## src/rtl/keypad_pkg.sv

```systemverilog
// Shared types and helpers for the key scanner: event encoding and ms-to-tick conversion.
package keypad_pkg;

    typedef enum logic [1:0] {
        EV_NONE    = 2'b00,
        EV_PRESS   = 2'b01,
        EV_RELEASE = 2'b10,
        EV_LONG    = 2'b11
    } evt_type_e;

    typedef struct packed {
        evt_type_e  t;
        logic [2:0] idx;
    } evt_t;

    function automatic int ms_to_ticks(input int ms, input int f_sample);
        return ms * f_sample / 1000;
    endfunction

endpackage

```

## src/rtl/key_filter.sv

```systemverilog
// Per-key front end: 2-FF synchroniser, tick-driven debounce filter and long-press hold counter.
module key_filter #(
    parameter int DB_TICKS   = 20,
    parameter int LONG_TICKS = 1000
) (
    input  logic clk,
    input  logic rst_n,
    input  logic tick,
    input  logic key_n,
    output logic level,
    output logic press,
    output logic rel,
    output logic press_ev,
    output logic rel_ev,
    output logic long_ev
);
    localparam int CW = $clog2(DB_TICKS + 1);
    localparam int HW = $clog2(LONG_TICKS + 1);

    logic          sync1_q, sync2_q;
    logic          level_q, level_d;
    logic [CW-1:0] cnt_q, cnt_d;
    logic [HW-1:0] hold_q, hold_d;
    logic          press_q, rel_q;
    logic          s;

    assign s = ~sync2_q;

    always_comb begin
        cnt_d    = cnt_q;
        level_d  = level_q;
        hold_d   = hold_q;
        press_ev = 1'b0;
        rel_ev   = 1'b0;
        long_ev  = 1'b0;
        if (tick) begin
            if (s == level_q) begin
                cnt_d = '0;
            end else if (cnt_q == CW'(DB_TICKS - 1)) begin
                cnt_d    = '0;
                level_d  = ~level_q;
                press_ev = ~level_q;
                rel_ev   = level_q;
            end else begin
                cnt_d = cnt_q + 1'b1;
            end
        end
        // Hold only counts ticks after the press tick; saturation gives one long event per press.
        if (!level_d) begin
            hold_d = '0;
        end else if (tick && level_q && hold_q != HW'(LONG_TICKS)) begin
            hold_d  = hold_q + 1'b1;
            long_ev = (hold_q == HW'(LONG_TICKS - 1));
        end
    end

    always_ff @(posedge clk or negedge rst_n) begin
        if (!rst_n) begin
            sync1_q <= 1'b1;
            sync2_q <= 1'b1;
            level_q <= 1'b0;
            cnt_q   <= '0;
            hold_q  <= '0;
            press_q <= 1'b0;
            rel_q   <= 1'b0;
        end else begin
            sync1_q <= key_n;
            sync2_q <= sync1_q;
            level_q <= level_d;
            cnt_q   <= cnt_d;
            hold_q  <= hold_d;
            press_q <= press_ev;
            rel_q   <= rel_ev;
        end
    end

    assign level = level_q;
    assign press = press_q;
    assign rel   = rel_q;

endmodule

```

## src/rtl/key_event_scanner.sv

```systemverilog
// Key scanner top: sample prescaler, per-key filters, pending-event arbiter and show-ahead event FIFO.
module key_event_scanner
    import keypad_pkg::*;
#(
    parameter int F_CLK       = 50000000,
    parameter int F_SAMPLE    = 1000,
    parameter int N_KEYS      = 6,
    parameter int DEBOUNCE_MS = 20,
    parameter int LONG_MS     = 1000,
    parameter int FIFO_DEPTH  = 4
) (
    input  logic              clk,
    input  logic              rst_n,
    input  logic [N_KEYS-1:0] key,
    output logic [N_KEYS-1:0] key_level,
    output logic [N_KEYS-1:0] key_press,
    output logic [N_KEYS-1:0] key_release,
    output logic              evt_valid,
    output logic [4:0]        evt_data,
    input  logic              evt_ready,
    input  logic              clr_ovf,
    output logic              ovf
);
    localparam int TICK_DIV   = F_CLK / F_SAMPLE;
    localparam int DB_TICKS   = ms_to_ticks(DEBOUNCE_MS, F_SAMPLE);
    localparam int LONG_TICKS = ms_to_ticks(LONG_MS, F_SAMPLE);
    localparam int PW         = $clog2(TICK_DIV);
    localparam int AW         = $clog2(FIFO_DEPTH);

    logic [PW-1:0] presc_q, presc_d;
    logic          tick;

    assign tick    = (presc_q == PW'(TICK_DIV - 1));
    assign presc_d = tick ? '0 : presc_q + 1'b1;

    logic [N_KEYS-1:0] press_ev, rel_ev, long_ev;

    for (genvar k = 0; k < N_KEYS; k++) begin : g_key
        key_filter #(
            .DB_TICKS  (DB_TICKS),
            .LONG_TICKS(LONG_TICKS)
        ) u_filt (
            .clk     (clk),
            .rst_n   (rst_n),
            .tick    (tick),
            .key_n   (key[k]),
            .level   (key_level[k]),
            .press   (key_press[k]),
            .rel     (key_release[k]),
            .press_ev(press_ev[k]),
            .rel_ev  (rel_ev[k]),
            .long_ev (long_ev[k])
        );
    end

    logic [N_KEYS-1:0] pp_q, pp_d, pl_q, pl_d, pr_q, pr_d;
    logic [N_KEYS-1:0] gp, gl, gr;
    evt_t              push_evt;
    logic              push_req, push_ok, pop, full, empty, drop;
    logic              ovf_q, ovf_d;

    // Lowest key wins; within a key press beats long beats release.
    always_comb begin
        push_req = 1'b0;
        push_evt = '0;
        gp       = '0;
        gl       = '0;
        gr       = '0;
        for (int k = 0; k < N_KEYS; k++) begin
            if (!push_req) begin
                if (pp_q[k]) begin
                    push_req = 1'b1; gp[k] = 1'b1; push_evt.t = EV_PRESS;   push_evt.idx = 3'(k);
                end else if (pl_q[k]) begin
                    push_req = 1'b1; gl[k] = 1'b1; push_evt.t = EV_LONG;    push_evt.idx = 3'(k);
                end else if (pr_q[k]) begin
                    push_req = 1'b1; gr[k] = 1'b1; push_evt.t = EV_RELEASE; push_evt.idx = 3'(k);
                end
            end
        end
    end

    assign pop     = !empty && evt_ready;
    assign push_ok = push_req && (!full || pop);

    // New events only arrive on a tick; anything still pending then is dropped.
    always_comb begin
        pp_d = pp_q & ~({N_KEYS{push_ok}} & gp);
        pl_d = pl_q & ~({N_KEYS{push_ok}} & gl);
        pr_d = pr_q & ~({N_KEYS{push_ok}} & gr);
        drop = 1'b0;
        if (tick) begin
            drop = |{pp_d, pl_d, pr_d};
            pp_d = press_ev;
            pl_d = long_ev;
            pr_d = rel_ev;
        end
    end

    assign ovf_d = (ovf_q & ~clr_ovf) | drop;

    evt_t          mem_q [FIFO_DEPTH];
    evt_t          mem_d [FIFO_DEPTH];
    logic [AW:0]   wr_q, wr_d, rd_q, rd_d;

    assign empty = (wr_q == rd_q);
    assign full  = (wr_q[AW] != rd_q[AW]) && (wr_q[AW-1:0] == rd_q[AW-1:0]);

    always_comb begin
        mem_d = mem_q;
        wr_d  = wr_q;
        rd_d  = rd_q;
        if (push_ok) begin
            mem_d[wr_q[AW-1:0]] = push_evt;
            wr_d                = wr_q + 1'b1;
        end
        if (pop) rd_d = rd_q + 1'b1;
    end

    always_ff @(posedge clk or negedge rst_n) begin
        if (!rst_n) begin
            presc_q <= '0;
            pp_q    <= '0;
            pl_q    <= '0;
            pr_q    <= '0;
            ovf_q   <= 1'b0;
            wr_q    <= '0;
            rd_q    <= '0;
            for (int i = 0; i < FIFO_DEPTH; i++) mem_q[i] <= '0;
        end else begin
            presc_q <= presc_d;
            pp_q    <= pp_d;
            pl_q    <= pl_d;
            pr_q    <= pr_d;
            ovf_q   <= ovf_d;
            wr_q    <= wr_d;
            rd_q    <= rd_d;
            mem_q   <= mem_d;
        end
    end

    assign evt_valid = !empty;
    assign evt_data  = mem_q[rd_q[AW-1:0]];
    assign ovf       = ovf_q;

endmodule

```

## config.mk

```make
export PLATFORM = asap7
export DESIGN_NAME = key_event_scanner
export DESIGN_NICKNAME = d
export VERILOG_FILES = /design/src/rtl/keypad_pkg.sv /design/src/rtl/key_filter.sv /design/src/rtl/key_event_scanner.sv
export SDC_FILE = /design/constraint.sdc
export NUM_CORES = 1
export LEC_CHECK = 0
export BUFFER_PORTS_ARGS = -buffer_cell BUFx2_ASAP7_75t_R
export CAP_MARGIN = 20
export CORE_ASPECT_RATIO = 1.25
export CORE_MARGIN = 1
export CORE_UTILIZATION = 62
export CORNER = TC
export DETAILED_ROUTE_END_ITERATION = 10
export HOLD_SLACK_MARGIN = 8.0
export PLACE_DENSITY = 0.85
export REMOVE_ABC_BUFFERS = 1
export SYNTH_ARGS = -nofsm -noshare
export SYNTH_HDL_FRONTEND = slang
export SYNTH_SLANG_ARGS = --single-unit
```

## constraint.sdc

```tcl
# times in ps, capacitances in fF
create_clock -name clk -period 540 [get_ports clk]
set_input_delay 54 -clock clk [delete_from_list [all_inputs] [get_ports clk]]
set_output_delay 54 -clock clk [all_outputs]
set_load 0.5 [all_outputs]
```

## asap7_excerpts/config.mk

```make
# Excerpt of asap7/config.mk
# A value set with ?= is a default, which the design's own settings replace.
export DONT_USE_CELLS          = *x1p*_ASAP7* *xp*_ASAP7*
export DONT_USE_CELLS          += SDF* ICG*
export PLACE_DENSITY ?= 0.60
export MIN_ROUTING_LAYER       ?= M2
export MIN_CLK_ROUTING_LAYER   ?= M4
export MAX_ROUTING_LAYER       ?= M7
```

## asap7_excerpts/tech.lef

```lef
# Excerpt of asap7/lef/asap7_tech_1x_201209.lef
LAYER M1
  TYPE ROUTING ;
  DIRECTION VERTICAL ;
  PITCH 0.036 ;
  WIDTH 0.018 ;
END M1
LAYER M2
  TYPE ROUTING ;
  DIRECTION HORIZONTAL ;
  WIDTH 0.018 ;
  PITCH 0.045 0.036 ;
END M2
LAYER M3
  TYPE ROUTING ;
  DIRECTION VERTICAL ;
  PITCH 0.036 ;
  WIDTH 0.018 ;
END M3
LAYER M4
  TYPE ROUTING ;
  DIRECTION HORIZONTAL ;
  PITCH 0.048 ;
  WIDTH 0.024 ;
END M4
LAYER M5
  TYPE ROUTING ;
  DIRECTION VERTICAL ;
  PITCH 0.048 ;
  WIDTH 0.024 ;
END M5
LAYER M6
  TYPE ROUTING ;
  DIRECTION HORIZONTAL ;
  PITCH 0.064 ;
  WIDTH 0.032 ;
END M6
LAYER M7
  TYPE ROUTING ;
  DIRECTION VERTICAL ;
  PITCH 0.064 ;
  WIDTH 0.032 ;
  TYPE ROUTING ;
  DIRECTION VERTICAL ;
END M7
# Excerpt of asap7/lef/asap7sc7p5t_28_R_1x_220121a.lef
SITE asap7sc7p5t
  CLASS CORE ;
  SIZE 0.054 BY 0.270 ;
END asap7sc7p5t
```

## asap7_excerpts/setRC.tcl

```tcl
# Excerpt of asap7/setRC.tcl
# Resistance in kohm and capacitance in fF, per um of wire. Final timing uses extracted values instead.
set_layer_rc -layer M2 -resistance 4.62311E-02 -capacitance 1.84542E-01
set_layer_rc -layer M3 -resistance 3.63251E-02 -capacitance 1.53955E-01
set_layer_rc -layer M4 -resistance 2.03083E-02 -capacitance 1.89434E-01
set_layer_rc -layer M5 -resistance 1.93005E-02 -capacitance 1.71593E-01
set_layer_rc -layer M6 -resistance 1.18619E-02 -capacitance 1.76146E-01
set_layer_rc -layer M7 -resistance 1.25311E-02 -capacitance 1.47030E-01
set_wire_rc -signal -resistance 3.23151E-02 -capacitance 1.73323E-01
set_wire_rc -clock -resistance 5.13971E-02 -capacitance 1.44549E-01
```

## asap7_excerpts/cells.lib

```liberty
/* An excerpt, not the whole library; the values are those that the flow read. Cells: for some kinds
   of gate, the type with the most total area after synthesis. Some cells of the worst setup path
   after layout are included. Delay tables are given for some arcs of that path, cut to the rows and
   columns near its slews and loads. Of an arc's conditions, only those that set its delay on the
   path are kept. Further tables are examples, with their first few index points only. All files
   have the units and conditions of the first. Everything else is left out. */
/* asap7/lib/NLDM/asap7sc7p5t_AO_RVT_TT_nldm_211120.lib.gz */
library (asap7sc7p5t_AO_RVT_TT_nldm_211120) {
  delay_model : table_lookup;
  capacitive_load_unit (1,ff);
  leakage_power_unit : "1pW";
  time_unit : "1ps";
  voltage_unit : "1V";
  nom_temperature : 25;
  nom_voltage : 0.7;
  operating_conditions (PVT_0P7V_25C) {
    process : 1;
    temperature : 25;
    voltage : 0.7;
  }
  cell (AO21x1_ASAP7_75t_R) {
    area : 0.08748;
    leakage_power () {
      value : 121.333;
    }
    pin (Y) {
      direction : output;
      function : "(A1 * A2) + (B)";
      max_capacitance : 46.08;
    }
    pin (A1) {
      direction : input;
      capacitance : 0.556025;
    }
    pin (A2) {
      direction : input;
      capacitance : 0.57002;
    }
    pin (B) {
      direction : input;
      capacitance : 0.570737;
    }
  }
}
/* asap7/lib/NLDM/asap7sc7p5t_INVBUF_RVT_TT_nldm_220122.lib.gz */
library (asap7sc7p5t_INVBUF_RVT_TT_nldm_211120) {
  lu_table_template (delay_template_7x7_x1) {
    variable_1 : input_net_transition;
    variable_2 : total_output_net_capacitance;
  }
  cell (BUFx3_ASAP7_75t_R) {
    area : 0.08748;
    pin (Y) {
      direction : output;
      function : "A";
      max_capacitance : 92.16;
      timing () {
        related_pin : "A";
        timing_sense : positive_unate;
        timing_type : combinational;
        cell_fall (delay_template_7x7_x1) {
          index_1 ("40, 80");
          index_2 ("11.52, 23.04, 46.08");
          values ( \
            "41.1153, 53.6814, 78.6843", \
            "50.3196, 63.009, 88.0221" \
          );
        }
      }
    }
    pin (A) {
      direction : input;
      capacitance : 0.62959;
    }
  }
}
/* asap7/lib/NLDM/asap7sc7p5t_SEQ_RVT_TT_nldm_220123.lib */
library (asap7sc7p5t_SEQ_RVT_TT_nldm_220123) {
  lu_table_template (delay_template_7x7) {
    variable_1 : input_net_transition;
    variable_2 : total_output_net_capacitance;
  }
  power_lut_template (passive_power_template_7x1) {
    variable_1 : input_transition_time;
  }
  cell (DFFASRHQNx1_ASAP7_75t_R) {
    area : 0.37908;
    leakage_power () {
      value : 288.555;
    }
    pin (QN) {
      direction : output;
      function : "IQN";
      max_capacitance : 46.08;
      timing () {
        related_pin : "CLK";
        timing_sense : non_unate;
        timing_type : rising_edge;
        cell_fall (delay_template_7x7) {
          index_1 ("10, 20");
          index_2 ("1.44, 2.88, 5.76");
          values ( \
            "59.8579, 68.9454, 82.3745", \
            "63.2169, 72.3062, 85.7377" \
          );
        }
      }
    }
    pin (CLK) {
      direction : input;
      capacitance : 0.462899;
      internal_power () {
        when : "(!D * !RESETN * !SETN * !QN)";
        rise_power (passive_power_template_7x1) {
          index_1 ("5, 10");
          values ( \
            "0.267014, 0.264108" \
          );
        }
      }
    }
    pin (D) {
      direction : input;
      capacitance : 0.561679;
    }
    pin (RESETN) {
      direction : input;
      capacitance : 0.73979;
    }
    pin (SETN) {
      direction : input;
      capacitance : 1.07945;
    }
    ff (IQN,IQNN) {
      clear : "!SETN";
      clocked_on : "CLK";
      next_state : "!D";
      preset : "!RESETN";
    }
  }
}
/* asap7/lib/NLDM/asap7sc7p5t_SIMPLE_RVT_TT_nldm_211120.lib.gz */
library (asap7sc7p5t_SIMPLE_RVT_TT_nldm_211120) {
  lu_table_template (delay_template_7x7_x1) {
    variable_1 : input_net_transition;
    variable_2 : total_output_net_capacitance;
  }
  power_lut_template (power_template_7x7_x1) {
    variable_1 : input_transition_time;
    variable_2 : total_output_net_capacitance;
  }
  cell (AND3x1_ASAP7_75t_R) {
    area : 0.08748;
    leakage_power () {
      value : 100.76;
    }
    pin (Y) {
      direction : output;
      function : "(A * B * C)";
      max_capacitance : 46.08;
      timing () {
        related_pin : "B";
        timing_sense : positive_unate;
        timing_type : combinational;
        cell_rise (delay_template_7x7_x1) {
          index_1 ("5, 10");
          index_2 ("0.72, 1.44");
          values ( \
            "22.9573, 26.7061", \
            "24.1001, 27.8392" \
          );
        }
      }
      internal_power () {
        related_pin : "C";
        rise_power (power_template_7x7_x1) {
          index_1 ("5, 10");
          index_2 ("0.72, 1.44");
          values ( \
            "0.0961498, 0.100344", \
            "0.092988, 0.09699" \
          );
        }
      }
    }
    pin (A) {
      direction : input;
      capacitance : 0.589755;
    }
    pin (B) {
      direction : input;
      capacitance : 0.553015;
    }
    pin (C) {
      direction : input;
      capacitance : 0.55229;
    }
  }
  cell (NAND2x1_ASAP7_75t_R) {
    area : 0.08748;
    leakage_power () {
      value : 91.2355;
    }
    pin (Y) {
      direction : output;
      function : "(!A) + (!B)";
      max_capacitance : 46.08;
    }
    pin (A) {
      direction : input;
      capacitance : 0.990183;
    }
    pin (B) {
      direction : input;
      capacitance : 0.990331;
    }
  }
  cell (OR2x2_ASAP7_75t_R) {
    area : 0.08748;
    pin (Y) {
      direction : output;
      function : "(A) + (B)";
      max_capacitance : 92.16;
      timing () {
        related_pin : "B";
        timing_sense : positive_unate;
        timing_type : combinational;
        cell_fall (delay_template_7x7_x1) {
          index_1 ("10, 20, 40, 80");
          index_2 ("1.44, 2.88, 5.76, 11.52, 23.04");
          values ( \
            "24.0987, 27.5225, 33.2169, 43.2571, 62.3079", \
            "27.3217, 30.7461, 36.4453, 46.491, 65.5452", \
            "33.2661, 36.7419, 42.4701, 52.54, 71.5134", \
            "41.655, 45.286, 51.1951, 61.4608, 80.6826" \
          );
        }
      }
    }
    pin (A) {
      direction : input;
      capacitance : 0.506717;
    }
    pin (B) {
      direction : input;
      capacitance : 0.520764;
    }
  }
  cell (OR3x1_ASAP7_75t_R) {
    area : 0.08748;
    leakage_power () {
      value : 98.7865;
    }
    pin (Y) {
      direction : output;
      function : "(A) + (B) + (C)";
      max_capacitance : 46.08;
    }
    pin (A) {
      direction : input;
      capacitance : 0.591509;
    }
    pin (B) {
      direction : input;
      capacitance : 0.553062;
    }
    pin (C) {
      direction : input;
      capacitance : 0.553348;
    }
  }
  cell (OR4x1_ASAP7_75t_R) {
    area : 0.10206;
    pin (Y) {
      direction : output;
      function : "(A) + (B) + (C) + (D)";
      max_capacitance : 46.08;
      timing () {
        related_pin : "A";
        timing_sense : positive_unate;
        timing_type : combinational;
        cell_fall (delay_template_7x7_x1) {
          index_1 ("40, 80");
          index_2 ("5.76, 11.52");
          values ( \
            "62.2446, 81.9758", \
            "71.8602, 91.7959" \
          );
        }
      }
      timing () {
        related_pin : "D";
        timing_sense : positive_unate;
        timing_type : combinational;
        cell_fall (delay_template_7x7_x1) {
          index_1 ("20, 40, 80, 160");
          index_2 ("0.72, 1.44, 2.88, 5.76");
          values ( \
            "39.549, 43.6281, 50.2253, 61.2706", \
            "42.9612, 47.0284, 53.5922, 64.6341", \
            "47.8582, 52.0525, 58.8766, 70.0989", \
            "54.7942, 59.236, 66.3184, 77.8726" \
          );
        }
      }
    }
    pin (A) {
      direction : input;
      capacitance : 0.596175;
    }
    pin (B) {
      direction : input;
      capacitance : 0.551855;
    }
    pin (C) {
      direction : input;
      capacitance : 0.547777;
    }
    pin (D) {
      direction : input;
      capacitance : 0.567232;
    }
  }
  cell (XNOR2x2_ASAP7_75t_R) {
    area : 0.16038;
    pin (Y) {
      direction : output;
      function : "(A * B) + (!A * !B)";
      max_capacitance : 92.16;
      timing () {
        related_pin : "B";
        timing_sense : negative_unate;
        timing_type : combinational;
        when : "!A";
        cell_rise (delay_template_7x7_x1) {
          index_1 ("10, 20, 40");
          index_2 ("1.44, 2.88, 5.76");
          values ( \
            "29.7374, 33.0178, 39.0257", \
            "32.7222, 36.0274, 42.0367", \
            "37.669, 40.9712, 46.978" \
          );
        }
      }
    }
    pin (A) {
      direction : input;
      capacitance : 0.972655;
    }
    pin (B) {
      direction : input;
      capacitance : 0.940348;
    }
  }
}
```

======== The excerpt's cells in the synthesized netlist ========
instances and area
  library cell      number  total area (sq um)
  DFFASRHQNx1       181     68.613
  AND3x1            74      6.474
  NAND2x1           65      5.686
  OR3x1             64      5.599
  AO21x1            60      5.249
  XNOR2x2           26      4.170
  OR2x2             26      2.274
  OR4x1             21      2.143
  BUFx3             1       0.087
  other types (29)  432     41.014
  all cells         950     141.309

======== Slew, load and delay along the final worst setup path ========
Extracted parasitics: loads include the wires, and delays are computed at the effective capacitance, not at the whole load.
launch
  path type ............................... register -> register
  launch clock arrival .................... 87.5 ps
arc by arc
  library cell  arc      transitions  input wire delay (ps)  slew at the input (ps)  fanout  load capacitance (fF)  arc delay (ps)  output arrival (ps)
  DFFASRHQNx1   CLK->QN  rise->fall   0.0                    19.8                    5       4.16                   78.0            165.6
  OR4x1         A->Y     fall->fall   0.2                    48.4                    8       6.14                   65.3            231.0
  OR5x1         C->Y     fall->fall   0.5                    52.3                    9       8.04                   82.7            314.3
  OR2x2         B->Y     fall->fall   2.4                    70.3                    16      13.66                  60.7            377.4
  BUFx3         A->Y     fall->fall   0.4                    57.5                    21      15.11                  47.5            425.2
  OR4x1         D->Y     fall->fall   3.5                    43.6                    3       2.39                   51.8            480.6
  OR2x2         B->Y     fall->fall   0.2                    26.9                    2       1.62                   29.7            510.5
  XNOR2x2       B->Y     fall->rise   0.2                    12.4                    1       0.70                   28.8            539.4
  AND3x1        B->Y     rise->rise   0.1                    9.4                     1       0.67                   23.7            563.1
at the end point
  data arrival time ....................... 563.2 ps
  data required time ...................... 606.3 ps
  path slack .............................. 43.1 ps

==> results.md <==
* LEAKAGE at 116 nW
* Total gr overflow at 0
* Clock skew at 7.78 ps
* Dpl ws at 56.0 ps
* Die H at 18.9 um
* Complex-gate fraction of the synthesized area at 11.3%
* Total CTS buffers at 17
* Hold Buf Count CTS at 21
* Largest net degree at the start of global routing at 89
* Number of diodes at 0
* GRT Util Overall at 9.92%
* Clock transition at path regs at 20 ps
* I/O pins at 35
* Post-Syn Instances at 950
* Average wire per standard cell at 1.81 um
* DP HPWL at 1.67 mm
* Synth warn at 1
* WS Path Type: register to register
* R2r endpoint: g_key[2].u_filt.cnt_q[4]
* P_sw at 260 uW
* Nature of the critical path startpoint: register
* CP max FO at 21
* Slowest cell delay on critical path at 83 ps
* GPL Wtd Cong at 0.573
* Final hold vios at 0
* Clk sinks at 181
* Gate power share at 21.0%
* WP data arrival at 563 ps
* Max-cap violations at 0
* First-pass GRT wire length at 3.93 mm
* Part of the power in registers at 39.6%
* Sw frac at 32.3%
* Final setup margin at 43.1 ps
* Final setup fails at 0
* Vias at 9097
* Mapped Area at 141 sq um
* Crit path max-delay cell type: OR5x1
* XOR/XNOR share of the synthesized area at 6.60%
* Status: finished, final reports clean
* Worst R2R Path Depth at 8
* Largest family of logic cells by synthesized area: simple AND/OR/NAND/NOR gates
* P_int at 544 uW
* Fraction of the mapped netlist area in simple logic gates at 26.8%
* Nets at 1159
* Core Box Area at 225 sq um
* RR Startpoint: presc_q[0]
* Reg2reg setup slack at 43 ps
* # DRC at 0
* Routed Antenna Nets at 0
* Post-CTS setup buffers at 0
* Power density cells at 5100 nW/um^2
* Buffers on Ports at 34
* # rows at 62
* DR vias/cell at 7.07
* WP data required at 606 ps
* Max-slew headroom at 18.1%
* Vias in the first global route at 8410
* Die area at 293 sq um
* Hold Path Class: input port to async pin
* Area Growth Syn to Fin at 11.6%
* Setup tns final at 0 ps
* Worst Path Buf+Inv at 1
* Maximum clock rate at 2.01 GHz
* CTS max path bufs at 2
* Final Max Tran Viols at 0
* Distinct cells, synth at 38
* Worst-skew pair later-pin latency at 88 ps
* Root buf cell: BUFx4
* Clock share of power at 39.4%
* Initial core utilization at 62.8%
* Fin crit share at 92.0%
* Fin crit period at 497 ps
* Sequential share of the synthesized area at 48.6%
* Most frequent cells in the layout: DFFASRHQNx1 (181), TIEHIx1 (181), INVx1 (93)
* Drt first-iter violations at 190
* WL final at 2.33 mm
* CP Capture Type: register
* RSZ-0062 raised after global routing: false
* TritonRoute pass-1 iters at 4
* Critical path cell sequence: OR4x1 -> OR5x1 -> OR2x2 -> BUFx3 -> OR4x1 -> OR2x2 -> XNOR2x2 -> AND3x1
* Worst Max-Slew Pin Slew at 262 ps
* Mean Syn Cell Area at 0.149 sq um
* CTS tree: built
* Post-synthesis adder-cell area fraction at 0.186%
* Die X at 15.5 um
* H-tree depth at 4
* Flops & latches, synth at 181
* VDD IR max at 0.00272 V
* Share of layout cells above drive strength 1 at 24.5%
* Delay-heaviest family, CP: simple AND/OR/NAND/NOR gates
* PostCTS Resize Cnt at 0
## worst reg2reg max path, stage delays in order (launching register included)
cell	delay (ps)
DFFASRHQNx1	78
OR4x1	65
OR5x1	83
OR2x2	63
BUFx3	48
OR4x1	55
OR2x2	30
XNOR2x2	29
AND3x1	24
## stage by stage
step	instances	power (mW)	hold WS, ps	area [sq um]	util [%]
after floorplan	1064	0.452	27.3	144	-
after global placement	1231	0.488	46.8	151	67.1
after detailed placement	1231	0.490	47.5	151	67.1
after CTS	1284	0.807	8.66	158	70.0
after global routing	1286	0.830	9.66	158	70.1
final	1286	0.804	5.18	158	70.1
## kinds of logic (layout without fill, tap and decap cells)
family	count (synthesis)	count (layout)
AND/OR/NAND/NOR	398	398
buffers and inverters	159	191
adder cells (fa/ha/maj)	2	2
AO/OA/AOI/OAI	151	151
XOR/XNOR	58	58
other	1	181
flip-flops	181	181
## how the worst max path moves through the flow
| stage | from | end | slack [ps] | cells after the start |
|---|---|---|---|---|
| 4_1_cts | presc_q[0] | g_key[0].u_filt.hold_q[8] | 50 | 8 |
| 2_1_floorplan | presc_q[0] | g_key[4].u_filt.hold_q[0] | 56 | 7 |
| 3_5_place_dp | presc_q[0] | g_key[2].u_filt.cnt_q[4] | 56 | 8 |
| 5_1_grt | presc_q[0] | g_key[0].u_filt.hold_q[9] | 30 | 8 |
| 6_report | presc_q[0] | g_key[2].u_filt.cnt_q[4] | 43 | 8 |
| 3_3_place_gp | presc_q[0] | g_key[2].u_filt.cnt_q[4] | 63 | 8 |
## per-layer routing
metal | up-vias | wire length, um | global-route usage [%]
M1 | 3436 | - | -
M2 | 5089 | 807 | 22.6
M3 | 536 | 1280 | 21.4
M4 | 36 | 205 | 2.15
M5 | 0 | 37 | 2.21
M6 | 0 | 0 | 0
M7 | - | 0 | 0
## layout make-up
type	instances	area (sq um)
tap	124	3.62
timing repair buffer	66	5.10
sequential	181	68.6
clock buffer	20	3.92
clock inverter	12	1.17
tie	181	7.92
multi-input combinational	609	63.4
fill	1113	67.3
inverter	93	4.07
## sequential cells by signal (all words and copies together), names as in the netlist
name	cells
g_key.u_filt.hold_q	60
g_key.u_filt.cnt_q	30
mem_q	20
presc_q	16
g_key.u_filt.level	6
g_key.u_filt.press	6
g_key.u_filt.rel	6
g_key.u_filt.sync1_q	6
g_key.u_filt.sync2_q	6
pl_q	6
pp_q	6
pr_q	6
rd_q	3
wr_q	3
ovf	1
## Yosys cell counts, drive strengths merged
library cell	count	share of area (%)
AND2	47	3.2
BUF	66	3.7
AOI211	1	0.12
AO221	1	0.10
AND4	25	1.8
AO32	2	0.17
NAND2	65	4.0
OA21	32	2.3
OA211	16	1.3
INV	93	2.9
AO31	2	0.33
OAI21	23	1.9
NOR2	33	2.0
AND3	76	4.9
DFFASRHQN	181	49
AOI21	6	0.50
TIEHI	1	0.031
OA22	1	0.10
XOR2	30	3.4
MAJ	2	0.19
AND5	10	0.83
OA222	2	0.25
OR5	19	1.6
OR3	64	4.0
OR4	21	1.5
NAND3	7	0.79
AO21	61	3.8
AO22	4	0.37
XNOR2	28	3.2
NOR3	5	0.57
OR2	26	1.6
## power groups by stage
stage          Clock, mW  Combinational [mW]  Sequential [mW]
2_1_floorplan          0               0.123            0.329
3_3_place_gp           0               0.163            0.325
3_5_place_dp           0               0.165            0.325
4_1_cts            0.320               0.168            0.319
5_1_grt            0.331               0.178            0.321
6_report           0.317               0.168            0.318
Note: power is estimated with default switching activity, not from simulation.
